## config.mk

```make
export PLATFORM = asap7
export DESIGN_NAME = reg_file_clr
export DESIGN_NICKNAME = d
export VERILOG_FILES = /design/src/rtl/reg_file_clr.sv
export SDC_FILE = /design/constraint.sdc
export NUM_CORES = 1
export LEC_CHECK = 0
export ABC_AREA = 1
export BUFFER_PORTS_ARGS = -buffer_cell BUFx2_ASAP7_75t_R
export CAP_MARGIN = 20
export CELL_PAD_IN_SITES_DETAIL_PLACEMENT = 0
export CELL_PAD_IN_SITES_GLOBAL_PLACEMENT = 1
export CORE_MARGIN = 1.2
export CORE_UTILIZATION = 55
export CORNER = BC
export CTS_CLUSTER_DIAMETER = 50
export DETAILED_ROUTE_END_ITERATION = 7
export PLACE_DENSITY = 0.92
export SYNTH_ARGS = -nofsm -noshare
export SYNTH_HDL_FRONTEND = slang
export SYNTH_SLANG_ARGS = --single-unit
```

## constraint.sdc

```tcl
# times in ps, capacitances in fF
create_clock -name Clk -period 430 [get_ports Clk]
set_input_delay 64.5 -clock Clk [delete_from_list [all_inputs] [get_ports Clk]]
set_output_delay 64.5 -clock Clk [all_outputs]
set_load 5 [all_outputs]
```

## src/rtl/reg_file_clr.sv

```systemverilog
// 2-read/1-write register file with synchronous reset, one-entry-per-clock soft-clear sweep
// and Busy flag. Define REGFILE_BYPASS_EN to forward same-cycle write data to the read ports.
module reg_file_clr #(
  parameter int unsigned DATA_W   = 32,
  parameter int unsigned ADDR_W   = 5,
  parameter int unsigned ZERO_REG = 1
) (
  input  logic              Clk,
  input  logic              Rst,
  input  logic              Clr,
  input  logic              Wren,
  input  logic [ADDR_W-1:0] Regw,
  input  logic [DATA_W-1:0] wBus,
  input  logic [ADDR_W-1:0] Regs,
  input  logic [ADDR_W-1:0] Regt,
  output logic [DATA_W-1:0] outputReg1,
  output logic [DATA_W-1:0] outputReg2,
  output logic              Busy
);

  localparam int unsigned       DEPTH   = 2 ** ADDR_W;
  localparam logic [ADDR_W-1:0] CntLast = ADDR_W'(DEPTH - 1);

  typedef enum logic [0:0] {StIdle, StClear} state_e;

  state_e            state_q, state_d;
  logic [ADDR_W-1:0] cnt_q, cnt_d;
  logic [DATA_W-1:0] mem_q [DEPTH];

  logic              mem_we;
  logic [ADDR_W-1:0] mem_waddr;
  logic [DATA_W-1:0] mem_wdata;
  logic              busy;
  logic              wr_ok;

  assign busy = (state_q == StClear);
  assign Busy = busy;

  // A host write lands only in IDLE, with no reset/clear, and never on a hardwired r0.
  assign wr_ok = (state_q == StIdle) && Wren && !Rst && !Clr &&
                 !((ZERO_REG != 0) && (Regw == '0));

  always_comb begin
    state_d   = state_q;
    cnt_d     = cnt_q;
    mem_we    = 1'b0;
    mem_waddr = Regw;
    mem_wdata = wBus;
    unique case (state_q)
      StIdle: begin
        if (Clr) begin
          state_d = StClear;
          cnt_d   = '0;
        end else if (wr_ok) begin
          mem_we = 1'b1;
        end
      end
      StClear: begin
        mem_we    = 1'b1;
        mem_waddr = cnt_q;
        mem_wdata = '0;
        if (Clr) begin
          cnt_d = '0;
        end else if (cnt_q == CntLast) begin
          state_d = StIdle;
          cnt_d   = '0;
        end else begin
          cnt_d = cnt_q + ADDR_W'(1);
        end
      end
      default: begin
        state_d = StIdle;
      end
    endcase
    // Reset only restarts the sweep; it never touches storage itself.
    if (Rst) begin
      mem_we = 1'b0;
    end
  end

  always_ff @(posedge Clk) begin
    if (Rst) begin
      state_q <= StClear;
      cnt_q   <= '0;
    end else begin
      state_q <= state_d;
      cnt_q   <= cnt_d;
    end
  end

  // Storage has no reset so it can map onto RAM; the sweep zeroes it instead.
  always_ff @(posedge Clk) begin
    if (mem_we) begin
      mem_q[mem_waddr] <= mem_wdata;
    end
  end

  always_comb begin
    outputReg1 = mem_q[Regs];
    outputReg2 = mem_q[Regt];
`ifdef REGFILE_BYPASS_EN
    if (wr_ok && (Regs == Regw)) begin
      outputReg1 = wBus;
    end
    if (wr_ok && (Regt == Regw)) begin
      outputReg2 = wBus;
    end
`endif
    if (busy || ((ZERO_REG != 0) && (Regs == '0))) begin
      outputReg1 = '0;
    end
    if (busy || ((ZERO_REG != 0) && (Regt == '0))) begin
      outputReg2 = '0;
    end
  end

endmodule

```

After elaboration in Yosys (flattened, before gate mapping) --
Memory sizes are Yosys's and may differ from the RTL's. Index checks and enable logic that the tools add are counted.
Cells by class: bitwise operators 1, mux-type cells 18, eq/ne operators 2, $add $sub $neg 1, reduce and logical (&&, ||, !) cells 12
Operators with widths (number):
- 32-bit two-way mux | 3
- 5-bit two-way mux | 4
- 5-bit logical NOT | 3
- 5-bit one-hot mux with 2 select lines | 1
- 1-bit two-way mux | 8
- 5-bit by 1-bit adder with 5-bit output (second input constant) | 1
- 5-bit == test (second input constant) | 1
- 1-bit logical AND | 4
- 1-bit one-hot mux with 2 select lines | 2
- 1-bit logical NOT | 3
- 1-bit logical OR | 2
- 2-bit != test (second input constant) | 1
- 1-bit inverter | 1
Word-level totals: logic and storage cells 37, RAM bits 1024, input bits 51, output and inout port bits 65, memories 1, register bits after elaboration 6
Memory list:
- mem_q | words 32, bits a word 32, rd ports 2, clocked after memory_dff 0, write ports 1, line 28 | logic [DATA_W-1:0] mem_q [DEPTH];

Depth between registers and ports, before layout --
Gate-level depths: netlist (run 1).
depth after elaboration 11, mapped depth 11, gate-level depth less buffers 9

Worst setup path before layout (run 1) --
Ideal clock, no wire load.
kind input-to-output, start point input Regs[3], end point output outputReg1[10], arrival time 251.9 ps, stages on the path 8, buffers on the path 3, setup slack 113.6 ps, data required time 365.5 ps, path through BUFx2 > NOR2x1 > AO21x1 > BUFx3 > INVx1 > BUFx3 > OAI21x1 > NOR2x1
On the way: word-level cells in the longest chain between the ends 3, elaborated cells between the ends (all ways) 4, classes of those cells mux (1); reduce/logical (2); memory (1)
Ends and longest elaborated chain:
- start: declaration | line 14 | input logic [ADDR_W-1:0] Regs,
- branches (longest 2 deep; another with memory 32 x 32 bit)
- 32-bit two-way mux * | line 109 | if (busy || ((ZERO_REG != 0) && (Regs == '0))) begin
- end: declaration | line 16 | output logic [DATA_W-1:0] outputReg1,
Every way passes the cells marked *.

Worst setup path after layout (run 1) --
start point input Regt[2], end point output outputReg2[13]
On the way: word-level cells in the longest chain between the ends 3, elaborated cells between the ends (all ways) 4, classes of those cells mux (1); reduce/logical (2); memory (1)
Ends and longest elaborated chain:
- start: declaration | line 15 | input logic [ADDR_W-1:0] Regt,
- branches (longest 2 deep; another with memory 32 x 32 bit)
- 32-bit two-way mux * | line 112 | if (busy || ((ZERO_REG != 0) && (Regt == '0))) begin
- end: declaration | line 17 | output logic [DATA_W-1:0] outputReg2,
Marks and branches as above.

==> metrics.cfg, run 1 <==
[timing]
rsz0062_at_grt = no
finalCritPeriodShare_pct = 99.7
hold_violations = 0
fin_skew_ps = 8.79
finalWorstSetupSlack_ps = 1.38
tns_ps = 0
slew_headroom_pct = 4.10
setup_viol = 0
tightest_slew_ps = 307
slew_violations = 0
clock.fmax_ghz = 2.33
post-route-min-period_ps = 429

[global_routing]
overflow = 0
groute.usage.overall_pct = 17.9
first_global_vias = 70927
grt_start_max_net_pins = 97
grt_pass1_wl_mm = 45.8

[place]
preCtsSetupSlack_ps = 32.6
hpwlAfterDp_mm = 21.2
place_congestion = 0.627
placed_cell_area_um2 = 1050
numPortBuffers = 115

[setup_path]
crit_cells = 8
worst_r2r_endpoint = mem_q[16][7]
required_ps = 366
cpPeakStageDelay_ps = 41
crit_fanout = 40
worstRegToRegCells = 8
cpMostUsedCell = NOR2x1
rr_startpoint = Busy
worst-setup-path-type = primary input to output pin
end_kind = output pin
crit_family = buffers and inverters
cp_num_buf_inv = 4
setup.worst_path.start_class = primary input
cp_cell_sequence = BUFx4 > INVx3 > BUFx24 > OAI21x1 > AOI21x1 > NOR2x1 > NOR2x1 > BUFx2
critical_path.slowest_cell = INVx3
worst_ep_arrival_time_ps = 364
reg2reg_slack_ps = 41

[drt]
wl_per_cell_um = 3.54
vias_per_cell = 9.05
m4_length_mm = 6.69
maxUsedRoutingLayer = M7
routed_wl_mm = 32.3
first_pass_iters = 6
wl_m3_mm = 15.1
drt_iter0_drc = 1230
drtAntennaViolNets = 0
m2_length_mm = 9.65
drc_errors = 0
via_count = 82586

[synthesis]
synth_area_um2 = 1050
ys_async_sr_fraction_pct = 0
synth_simple_gate_area_share_pct = 18.1
synth_nets = 9026
yosysTopAreaCellShare_pct = 29.2
synth.distinct_cells = 29
synth_fa_ha_area_share_pct = 0
netlist.top_cell.by_area = OAI21x1
ys_warn_count = 1
synth.area.top_cells = OAI21x1, DFFHQNx1, NOR2x1
synth_seq_area_share_pct = 28.7
avgSynthCellArea_um2 = 0.117
synthXorXnorAreaFrac_pct = 0
syn_inst = 8975
synth_comb_area_leader = compound AO/OA/AOI/OAI gates
synth_compound_area_share_pct = 42.4
synth-seq-cells = 1030
synth_ff_type = DFFHQNx1

[finish]
fin_util_pct = 56.9
layout-drive-gt1-share_pct = 12.9
syn2layout_area_growth_pct = 2.94
stdcell_area_um2 = 1080
fin_nets = 8732
antennaDiodeCount = 0

[clocking]
cts_buffers = 55
clkLatencyLatePin_ps = 80
cts_root_buffer = BUFx16f
clk_path_buf_depth = 3
cts_tree = done
cts.sinks = 1030
htreeDepth = 2
clkSlewWorstSetupHoldPaths_ps = 17

[floorplan]
core_area_um2 = 1890
ios = 116
die-area_um2 = 2120
die_h_um = 46.0
initial_core_util_pct = 55.3
die_w_um = 46.0
num_rows = 161

[worst_hold_path]
hold_depth = 4
hp-start = wBus[0]
hp-class = primary input to flop
hold_end = mem_q[2][0]

[pwr]
ir_drop_v = 0.00762
p_per_area_nw_per_um2 = 7750
power.leakage_nw = 685

[run_status]
outcome = finished clean

[job]
drv_cap = 0

[worst reg2reg max path, delay by kind of cell (launching register included)]
family,cells,stage delay (ps)
simple gates,3,86
buf+inv,2,52
compound gates,3,171
flops,1,71
[state kept, by name (all words and copies together) (netlist names)]
register / count
cnt_q: 5
Busy: 1
mem_q: 1024
[through the flow]
stage               std cells  hold WS, ps  total power, mW
CTS                      9125         5.25             8.29
detailed placement       9022         35.6             4.94
global placement         9021         34.9             4.93
floorplan                8975         34.1             4.73
finish                   9128         15.6             8.35
global route             9128         12.4             8.44
[synthesized netlist by cell type, types with 3 or more instances]
cell and count:
BUFx5 14, AND2x2 409, OA21x2 64, INVx2 11
DFFHQNx1 1030, AND3x1 12, AO21x1 540, BUFx3 113
BUFx4 17, AOI21x1 557, OR3x1 94, AOI211x1 110
NOR2x2 3, NAND2x1 680, INVx1 1086, OAI22x1 6
BUFx2 701, NOR3x1 5, OAI21x1 2619, NAND3x1 64
NOR2x1 828, BUFx6f 4
[cell families after synthesis]
kind of cell	after synthesis
buf+inv	1948
simple gates	2100
compound gates	3897
flops	1030
[repair_timing]
item                                    CTS  global route
pin swaps                                 0             4
endpoints found under the setup margin   10             5
setup buffers                             0             3
gates resized for setup                   1             1
hold buffers                              2             0
gates cloned                              0             0
endpoints found under the hold margin     1             0
[layout make-up]
type,instances,area [µm²]
Tap cell,403,11.8
Fill cell,9571,816
Clock buffer,93,30.4
Sequential cell,1030,300
Timing Repair Buffer,499,50.7
Multi-Input combinational cell,5997,635
Inverter,1098,48.7
Clock inverter,8,1.25
[power by group]
group	leakage (nW)	switching (mW)	internal [mW]
combinational	484	0.829	0.408
sequential	170	0.00260	3.61
clock	31.5	1.40	2.11
[worst max-delay path by stage]
stage,from,to,slack (ps)
after floorplan,Regs[3],outputReg1[10],114
after global placement,Regs[1],outputReg1[23],22
after detailed placement,Regs[1],outputReg1[23],33
after CTS,Busy,outputReg2[3],12
after global routing,Regs[1],outputReg1[5],1
final,Regt[2],outputReg2[13],1
[metal layers]
layer / up-vias / GRT usage (%)
M1: 28624 / -
M2: 45236 / 39.8
M3: 7949 / 35.5
M4: 727 / 9.08
M5: 48 / 2.84
M6: 2 / 0.223
M7: - / 0.0157
[cells in the final DEF (no fill, tap or decap), types with 20 or more instances in the layout]
cell type,netlist,routed
BUFx6f,4,128
AND2x2,409,409
NAND2x1,680,662
AOI211x1,110,110
DFFHQNx1,1030,1029
NAND3x1,64,64
AO21x1,540,540
INVx1,1086,1071
OAI21x1,2619,2619
BUFx24,0,57
OA21x2,64,64
BUFx2,701,122
BUFx3,113,252
OR3x1,94,94
NOR2x1,828,825
NAND2x2,2,20
AOI21x1,557,557
(Power assumes the default switching activity.)
==> run 2: changes to the inputs <==
--- a/config.mk
+++ b/config.mk
@@ -13,6 +13,7 @@
 export CORE_MARGIN = 1.2
 export CORE_UTILIZATION = 55
 export CORNER = BC
+export CTS_BUF_LIST = BUFx8_ASAP7_75t_R
 export CTS_CLUSTER_DIAMETER = 50
 export DETAILED_ROUTE_END_ITERATION = 7
 export PLACE_DENSITY = 0.92
==> run 2 against run 1 <==
  * Global-route usage is 0.10 points higher
  * Critical path depth unchanged
  * Combinational power about the same
  * Utilization decreased by 0.082 points
  * Sequential share of layout area hardly changed
  * Worst hold slack got worse by 2.7 ps
==> metrics.cfg, run 2 (synthesis gave the netlist of run 1 again) <==
[global_routing]
grt_pass1_wl_mm = 46.0  ; +0.47%
first_global_vias = 71532  ; +0.85%
groute.usage.overall_pct = 18.0  ; +0.10 points
overflow = 0  ; unchanged
grt_start_max_net_pins = 97  ; unchanged

[timing]
setup_viol = 0  ; unchanged
clock.fmax_ghz = 2.34  ; +0.27%
tightest_slew_ps = 313  ; +6.15 ps
fin_skew_ps = 6.68  ; -2.10 ps
finalWorstSetupSlack_ps = 2.55  ; +1.17 ps
tns_ps = 0  ; unchanged
post-route-min-period_ps = 427  ; -1.17 ps
finalCritPeriodShare_pct = 99.4  ; -0.27 points
slew_headroom_pct = 2.17  ; -1.9 points
rsz0062_at_grt = no
slew_violations = 0  ; unchanged
hold_violations = 0  ; unchanged

[floorplan]
die_w_um = 46.0  ; unchanged
initial_core_util_pct = 55.3  ; unchanged
core_area_um2 = 1890  ; unchanged
num_rows = 161  ; unchanged
ios = 116  ; unchanged
die-area_um2 = 2120  ; unchanged
die_h_um = 46.0  ; unchanged

[drt]
maxUsedRoutingLayer = M7
via_count = 82843  ; +0.31%
drtAntennaViolNets = 0  ; unchanged
drc_errors = 0  ; unchanged
routed_wl_mm = 32.4  ; +0.17%
m4_length_mm = 6.79  ; +1.4%
drt_iter0_drc = 1283  ; +4.3%
first_pass_iters = 5  ; -1
m2_length_mm = 9.54  ; -1.0%
wl_per_cell_um = 3.50  ; -1.1%
wl_m3_mm = 15.0  ; -0.64%
vias_per_cell = 8.96  ; -0.96%

[pwr]
internal_power_mw = 5.67  ; -7.4%
p_comb_share_pct = 15.6  ; +0.8 points
switching_power_mw = 2.24  ; +0.58%
p_sw_share_pct = 28.3  ; +1.7 points
ir_drop_v = 0.00433  ; -43%
sequentialPowerShare_pct = 45.8  ; +2.6 points
pwr-share-clk_pct = 38.6  ; -3.4 points
power.leakage_nw = 679  ; -0.97%
p_per_area_nw_per_um2 = 7350  ; -5.2%

[clocking]
clkLatencyLatePin_ps = 84  ; +4 ps
cts_root_buffer = BUFx8
htreeDepth = 3  ; +1
cts.sinks = 1030  ; unchanged
clk_path_buf_depth = 3  ; unchanged
cts_tree = done
clkSlewWorstSetupHoldPaths_ps = 12  ; -5 ps
cts_buffers = 120  ; +120%

[setup_path]
setup.worst_path.start_class = primary input
end_kind = output pin
worst-setup-path-type = primary input to output pin
required_ps = 366  ; about the same
critical_path.slowest_cell = INVx3
cp_cell_sequence = BUFx4 > INVx3 > BUFx24 > OAI21x1 > AOI21x1 > NOR2x1 > NOR2x1 > BUFx2
crit_fanout = 40  ; unchanged
cpPeakStageDelay_ps = 41  ; about the same
worst_ep_arrival_time_ps = 363  ; about the same
cpMostUsedCell = NOR2x1

[place]
numPortBuffers = 115  ; unchanged
preCtsSetupSlack_ps = 32.6  ; unchanged
place_congestion = 0.627  ; unchanged
hpwlAfterDp_mm = 21.2  ; unchanged

[finish]
fin_nets = 8797  ; +0.74%
largest_reg_flops = 1024  ; unchanged
antennaDiodeCount = 0  ; unchanged
layout-drive-gt1-share_pct = 13.5  ; +0.62 points
layout_commonest_cell = OAI21x1
syn2layout_area_growth_pct = 2.79
final.fill_count = 9687  ; +1.2%
layout_common_cells = OAI21x1, INVx1, DFFHQNx1, NOR2x1, NAND2x1
top_register = mem_q

[job]
drv_cap = 0  ; unchanged

[worst_hold_path]
hp-class = primary input to flop

[run_status]
outcome = finished clean

==> run 2: cell count changes in the layout (fill, tap and decap cells not counted), sizes merged <==
| cell | previous run | this run |
|---|---|---|
| BUF | 592 | 652 |
| CKINVDC | 2 | 0 |
| INV | 1104 | 1163 |
==> run 2: layout make-up <==
| cell class | instances | area [µm²] | area share, % |
|---|---|---|---|
| Multi-Input combinational cell | 5997 | 635 | 59.0 |
| Sequential cell | 1030 | 300 | 27.9 |
| Timing Repair Buffer | 499 | 50.7 | 4.71 |
| Inverter | 1098 | 48.7 | 4.52 |
| Clock buffer | 153 | 26.8 | 2.49 |
| Tap cell | 403 | 11.8 | 1.09 |
| Clock inverter | 65 | 3.31 | 0.307 |
==> run 2: what timing repair did <==
| item | in CTS | in global routing |
|---|---|---|
| hold buffers | 2 | 0 |
| endpoints found under the setup margin | 10 | 5 |
| hold endpoints to repair | 1 | 0 |
| setup buffers | 0 | 3 |
| resized for setup | 1 | 1 |
| pin swaps | 0 | 6 |
==> run 2: worst paths after layout <==
kind / cells past startpoint / endpoint / slack (ps) / startpoint
max: 8 / outputReg2[13] / 3 / Regt[2]
min: 4 / mem_q[1][18] / 13 / wBus[18]
max reg2reg: 8 / mem_q[16][7] / 39 / Busy
min reg2reg: 1 / mem_q[0][6] / 36 / mem_q[0][6]
==> run 2: per-stage QoR <==
stage	instance area (µm²)	instances	hold WS, ps	utilization (%)	power (mW)
floorplan	1050	8975	34.1	-	4.73
global placement	1050	9021	34.9	55.2	4.93
detailed placement	1050	9022	35.6	55.2	4.94
CTS	1080	9242	3.37	56.8	7.85
global route	1080	9245	8.15	56.8	8.02
finish	1080	9245	13.0	56.8	7.91
==> run 2: power groups by stage <==
stage	logic [mW]	registers, mW	clock network, mW
CTS	1.20	3.63	3.02
global placement	1.19	3.74	0
floorplan	0.990	3.74	0
global route	1.26	3.62	3.15
finish	1.24	3.62	3.05
detailed placement	1.20	3.74	0
==> run 2: routing by layer <==
metal / track usage (%) / up-vias
M1: - / 28806
M5: 3.21 / 62
M7: 0.0104 / -
M3: 35.3 / 8054
M6: 0.194 / 8
M4: 9.52 / 842
M2: 39.9 / 45071
==> run 2: critical path, delay by kind of cell <==
kind / cells / cell delay (ps)
AOI/OAI and AO/OA: 2 / 39
buffers and inverters: 4 / 125
and+or+nand+nor: 2 / 38
==> run 3: changes to the inputs <==
--- a/config.mk
+++ b/config.mk
@@ -13,10 +13,11 @@
 export CORE_MARGIN = 1.2
 export CORE_UTILIZATION = 55
 export CORNER = BC
-export CTS_BUF_LIST = BUFx8_ASAP7_75t_R
 export CTS_CLUSTER_DIAMETER = 50
 export DETAILED_ROUTE_END_ITERATION = 7
 export PLACE_DENSITY = 0.92
+export RECOVER_POWER = 25
+export SKIP_LAST_GASP = 1
 export SYNTH_ARGS = -nofsm -noshare
 export SYNTH_HDL_FRONTEND = slang
 export SYNTH_SLANG_ARGS = --single-unit
==> run 3 against run 2 <==
  * The run now ends with slew limit, setup timing unresolved
  * Design area about the same
  * Clock power increased by 15%
  * Worst setup slack got worse by 7.6 ps
  * Largest cell class unchanged
  * Sequential cell count unchanged
  * Clock skew increased by 2.5 ps
  * Total power increased by 5.5%
  * Non-clock buffer count unchanged
  * Global-route usage decreased by 0.10 points
==> metrics.cfg, run 3 (synthesis gave the netlist of run 1 again) <==
[run_status]
outcome = finished with violations
violations = slew limit, setup timing

[timing]
rsz0062_at_grt = no
slew_violations = 20  ; +20
hold_violations = 0  ; unchanged
finalWorstSetupSlack_ps = -5.08  ; -7.63 ps
clock.fmax_ghz = 2.30  ; -1.8%
setup_viol = 2  ; +2
tightest_slew_ps = 355  ; +42.1 ps
finalCritPeriodShare_pct = 101  ; +1.8 points
post-route-min-period_ps = 435  ; +7.63 ps
tns_ps = -5.36  ; -5.36 ps
hold_ws_ps = 16.3  ; +3.34 ps
fin_skew_ps = 9.16  ; +2.48 ps
slew_headroom_pct = -11.0  ; -13 points

[setup_path]
critical_path.slowest_cell = INVx3
reg2reg_slack_ps = 9  ; -30 ps
cp_num_buf_inv = 4  ; unchanged
cp_cell_sequence = BUFx4 > INVx3 > BUFx24 > OAI21x1 > AOI21x1 > NOR2x1 > NOR2x1 > BUFx2
crit_fanout = 40  ; unchanged
crit_family = buffers and inverters
setup.worst_path.start_class = primary input
worst-setup-path-type = primary input to output pin
worst_ep_arrival_time_ps = 371  ; +8 ps
cpPeakStageDelay_ps = 42  ; about the same
cpMostUsedCell = NOR2x1
end_kind = output pin
required_ps = 366  ; about the same

[clocking]
cts_root_buffer = BUFx16f
cts.sinks = 1030  ; unchanged
htreeDepth = 2  ; -1
clk_path_buf_depth = 3  ; unchanged
clkSlewWorstSetupHoldPaths_ps = 16  ; +4 ps
clkLatencyLatePin_ps = 80  ; -4 ps
cts_buffers = 55  ; -54%
cts_tree = done

[floorplan]
die_h_um = 46.0  ; unchanged
ios = 116  ; unchanged
initial_core_util_pct = 55.3  ; unchanged
die_w_um = 46.0  ; unchanged
die-area_um2 = 2120  ; unchanged
num_rows = 161  ; unchanged
core_area_um2 = 1890  ; unchanged

[finish]
antennaDiodeCount = 0  ; unchanged
layout-drive-gt1-share_pct = 12.8  ; -0.79 points
layout_common_cells = OAI21x1, INVx1, DFFHQNx1, NOR2x1, NAND2x1
fin_nets = 8732  ; -0.74%
fin_cells = 9128  ; -1.3%
syn2layout_area_growth_pct = 2.73  ; about the same
top_register = mem_q
largest_reg_flops = 1024  ; unchanged
layout_commonest_cell = OAI21x1

[place]
preCtsSetupSlack_ps = 32.6  ; unchanged
numPortBuffers = 115  ; unchanged
place_congestion = 0.627  ; unchanged
hpwlAfterDp_mm = 21.2  ; unchanged
placed_cells = 9022  ; unchanged

[job]
drv_cap = 0  ; unchanged

[drt]
wl_per_cell_um = 3.54  ; +1.1%
drtAntennaViolNets = 0  ; unchanged
drc_errors = 0  ; unchanged
first_pass_iters = 4  ; -1
drt_iter0_drc = 1191  ; -7.2%
via_count = 82568  ; -0.33%
vias_per_cell = 9.05  ; +0.95%
routed_wl_mm = 32.3  ; -0.20%

[pwr]
p_per_area_nw_per_um2 = 7760  ; +5.6%
power.leakage_nw = 680  ; +0.28%
ir_drop_v = 0.00762  ; +76%

[global_routing]
groute.usage.overall_pct = 17.9  ; -0.10 points
overflow = 0  ; unchanged
grt_pass1_wl_mm = 45.8  ; -0.47%
grt_start_max_net_pins = 97  ; unchanged
first_global_vias = 70927  ; -0.85%

[worst_hold_path]
hp-class = primary input to flop

-- run 3: cell types whose count changed in the layout (fill, tap and decap cells not counted), moves of 4 or more --
cell     delta
INVx2      -15
BUFx3      -14
BUFx6f     -16
BUFx16f     +5
BUFx8     -153
BUFx12     +11
NAND2x2     -7
NAND2x1     +7
INVx1      -42
BUFx24     +55
BUFx4f      +9
BUFx2      +43
INVx4       -4
-- run 3: where the power goes --
| group | internal [mW] | switching (mW) |
|---|---|---|
| Clock | 2.10 | 1.40 |
| Combinational | 0.404 | 0.827 |
| Sequential | 3.61 | 0.00260 |
| Total | 6.12 | 2.23 |
-- run 3: layout make-up --
class	instances	area (µm²)
clock buffer	93	30.4
clock inverter	8	1.25
fill	9610	819
inverter	1098	48.6
multi-input combinational	5997	634
sequential	1030	300
tap	403	11.8
timing repair buffer	499	49.2
-- run 3: final timing paths --
kind                startpoint              to  depth (start not counted)
setup / recovery       Regt[2]  outputReg2[13]                          8
hold / removal         wBus[0]     mem_q[2][0]                          4
hold reg to reg   mem_q[0][12]    mem_q[0][12]                          1
setup reg to reg          Busy    mem_q[14][3]                          7
-- run 3: routing by layer --
layer,GRT usage [%],routed length [µm]
M2,39.8,9600
M3,35.5,15100
M4,9.08,6690
M5,2.84,833
M6,0.223,96
M7,0.0157,4
-- run 3: what timing repair did --
item | in CTS | in global routing
gates resized for setup | 1 | 1
pin swaps | 0 | 4
endpoints found under the hold margin | 1 | 0
endpoints found under the setup margin | 10 | 5
hold buffers | 2 | 0
setup buffers | 0 | 3
-- run 3: per-stage QoR --
step / utilization [%] / cell area (µm²) / total power, mW
3_3_place_gp: 55.2 / 1050 / 4.93
4_1_cts: 56.9 / 1080 / 8.29
6_report: 56.8 / 1080 / 8.35
2_1_floorplan: - / 1050 / 4.73
3_5_place_dp: 55.2 / 1050 / 4.94
5_1_grt: 56.8 / 1080 / 8.43
-- run 3: worst register-to-register path: stages, from the launching register on --
cell and delay [ps]:
DFFHQNx2 71, NOR2x1 30, AO21x1 34, NOR2x1 71, INVx3 65, BUFx2 81
OAI21x1 52, OAI21x1 12
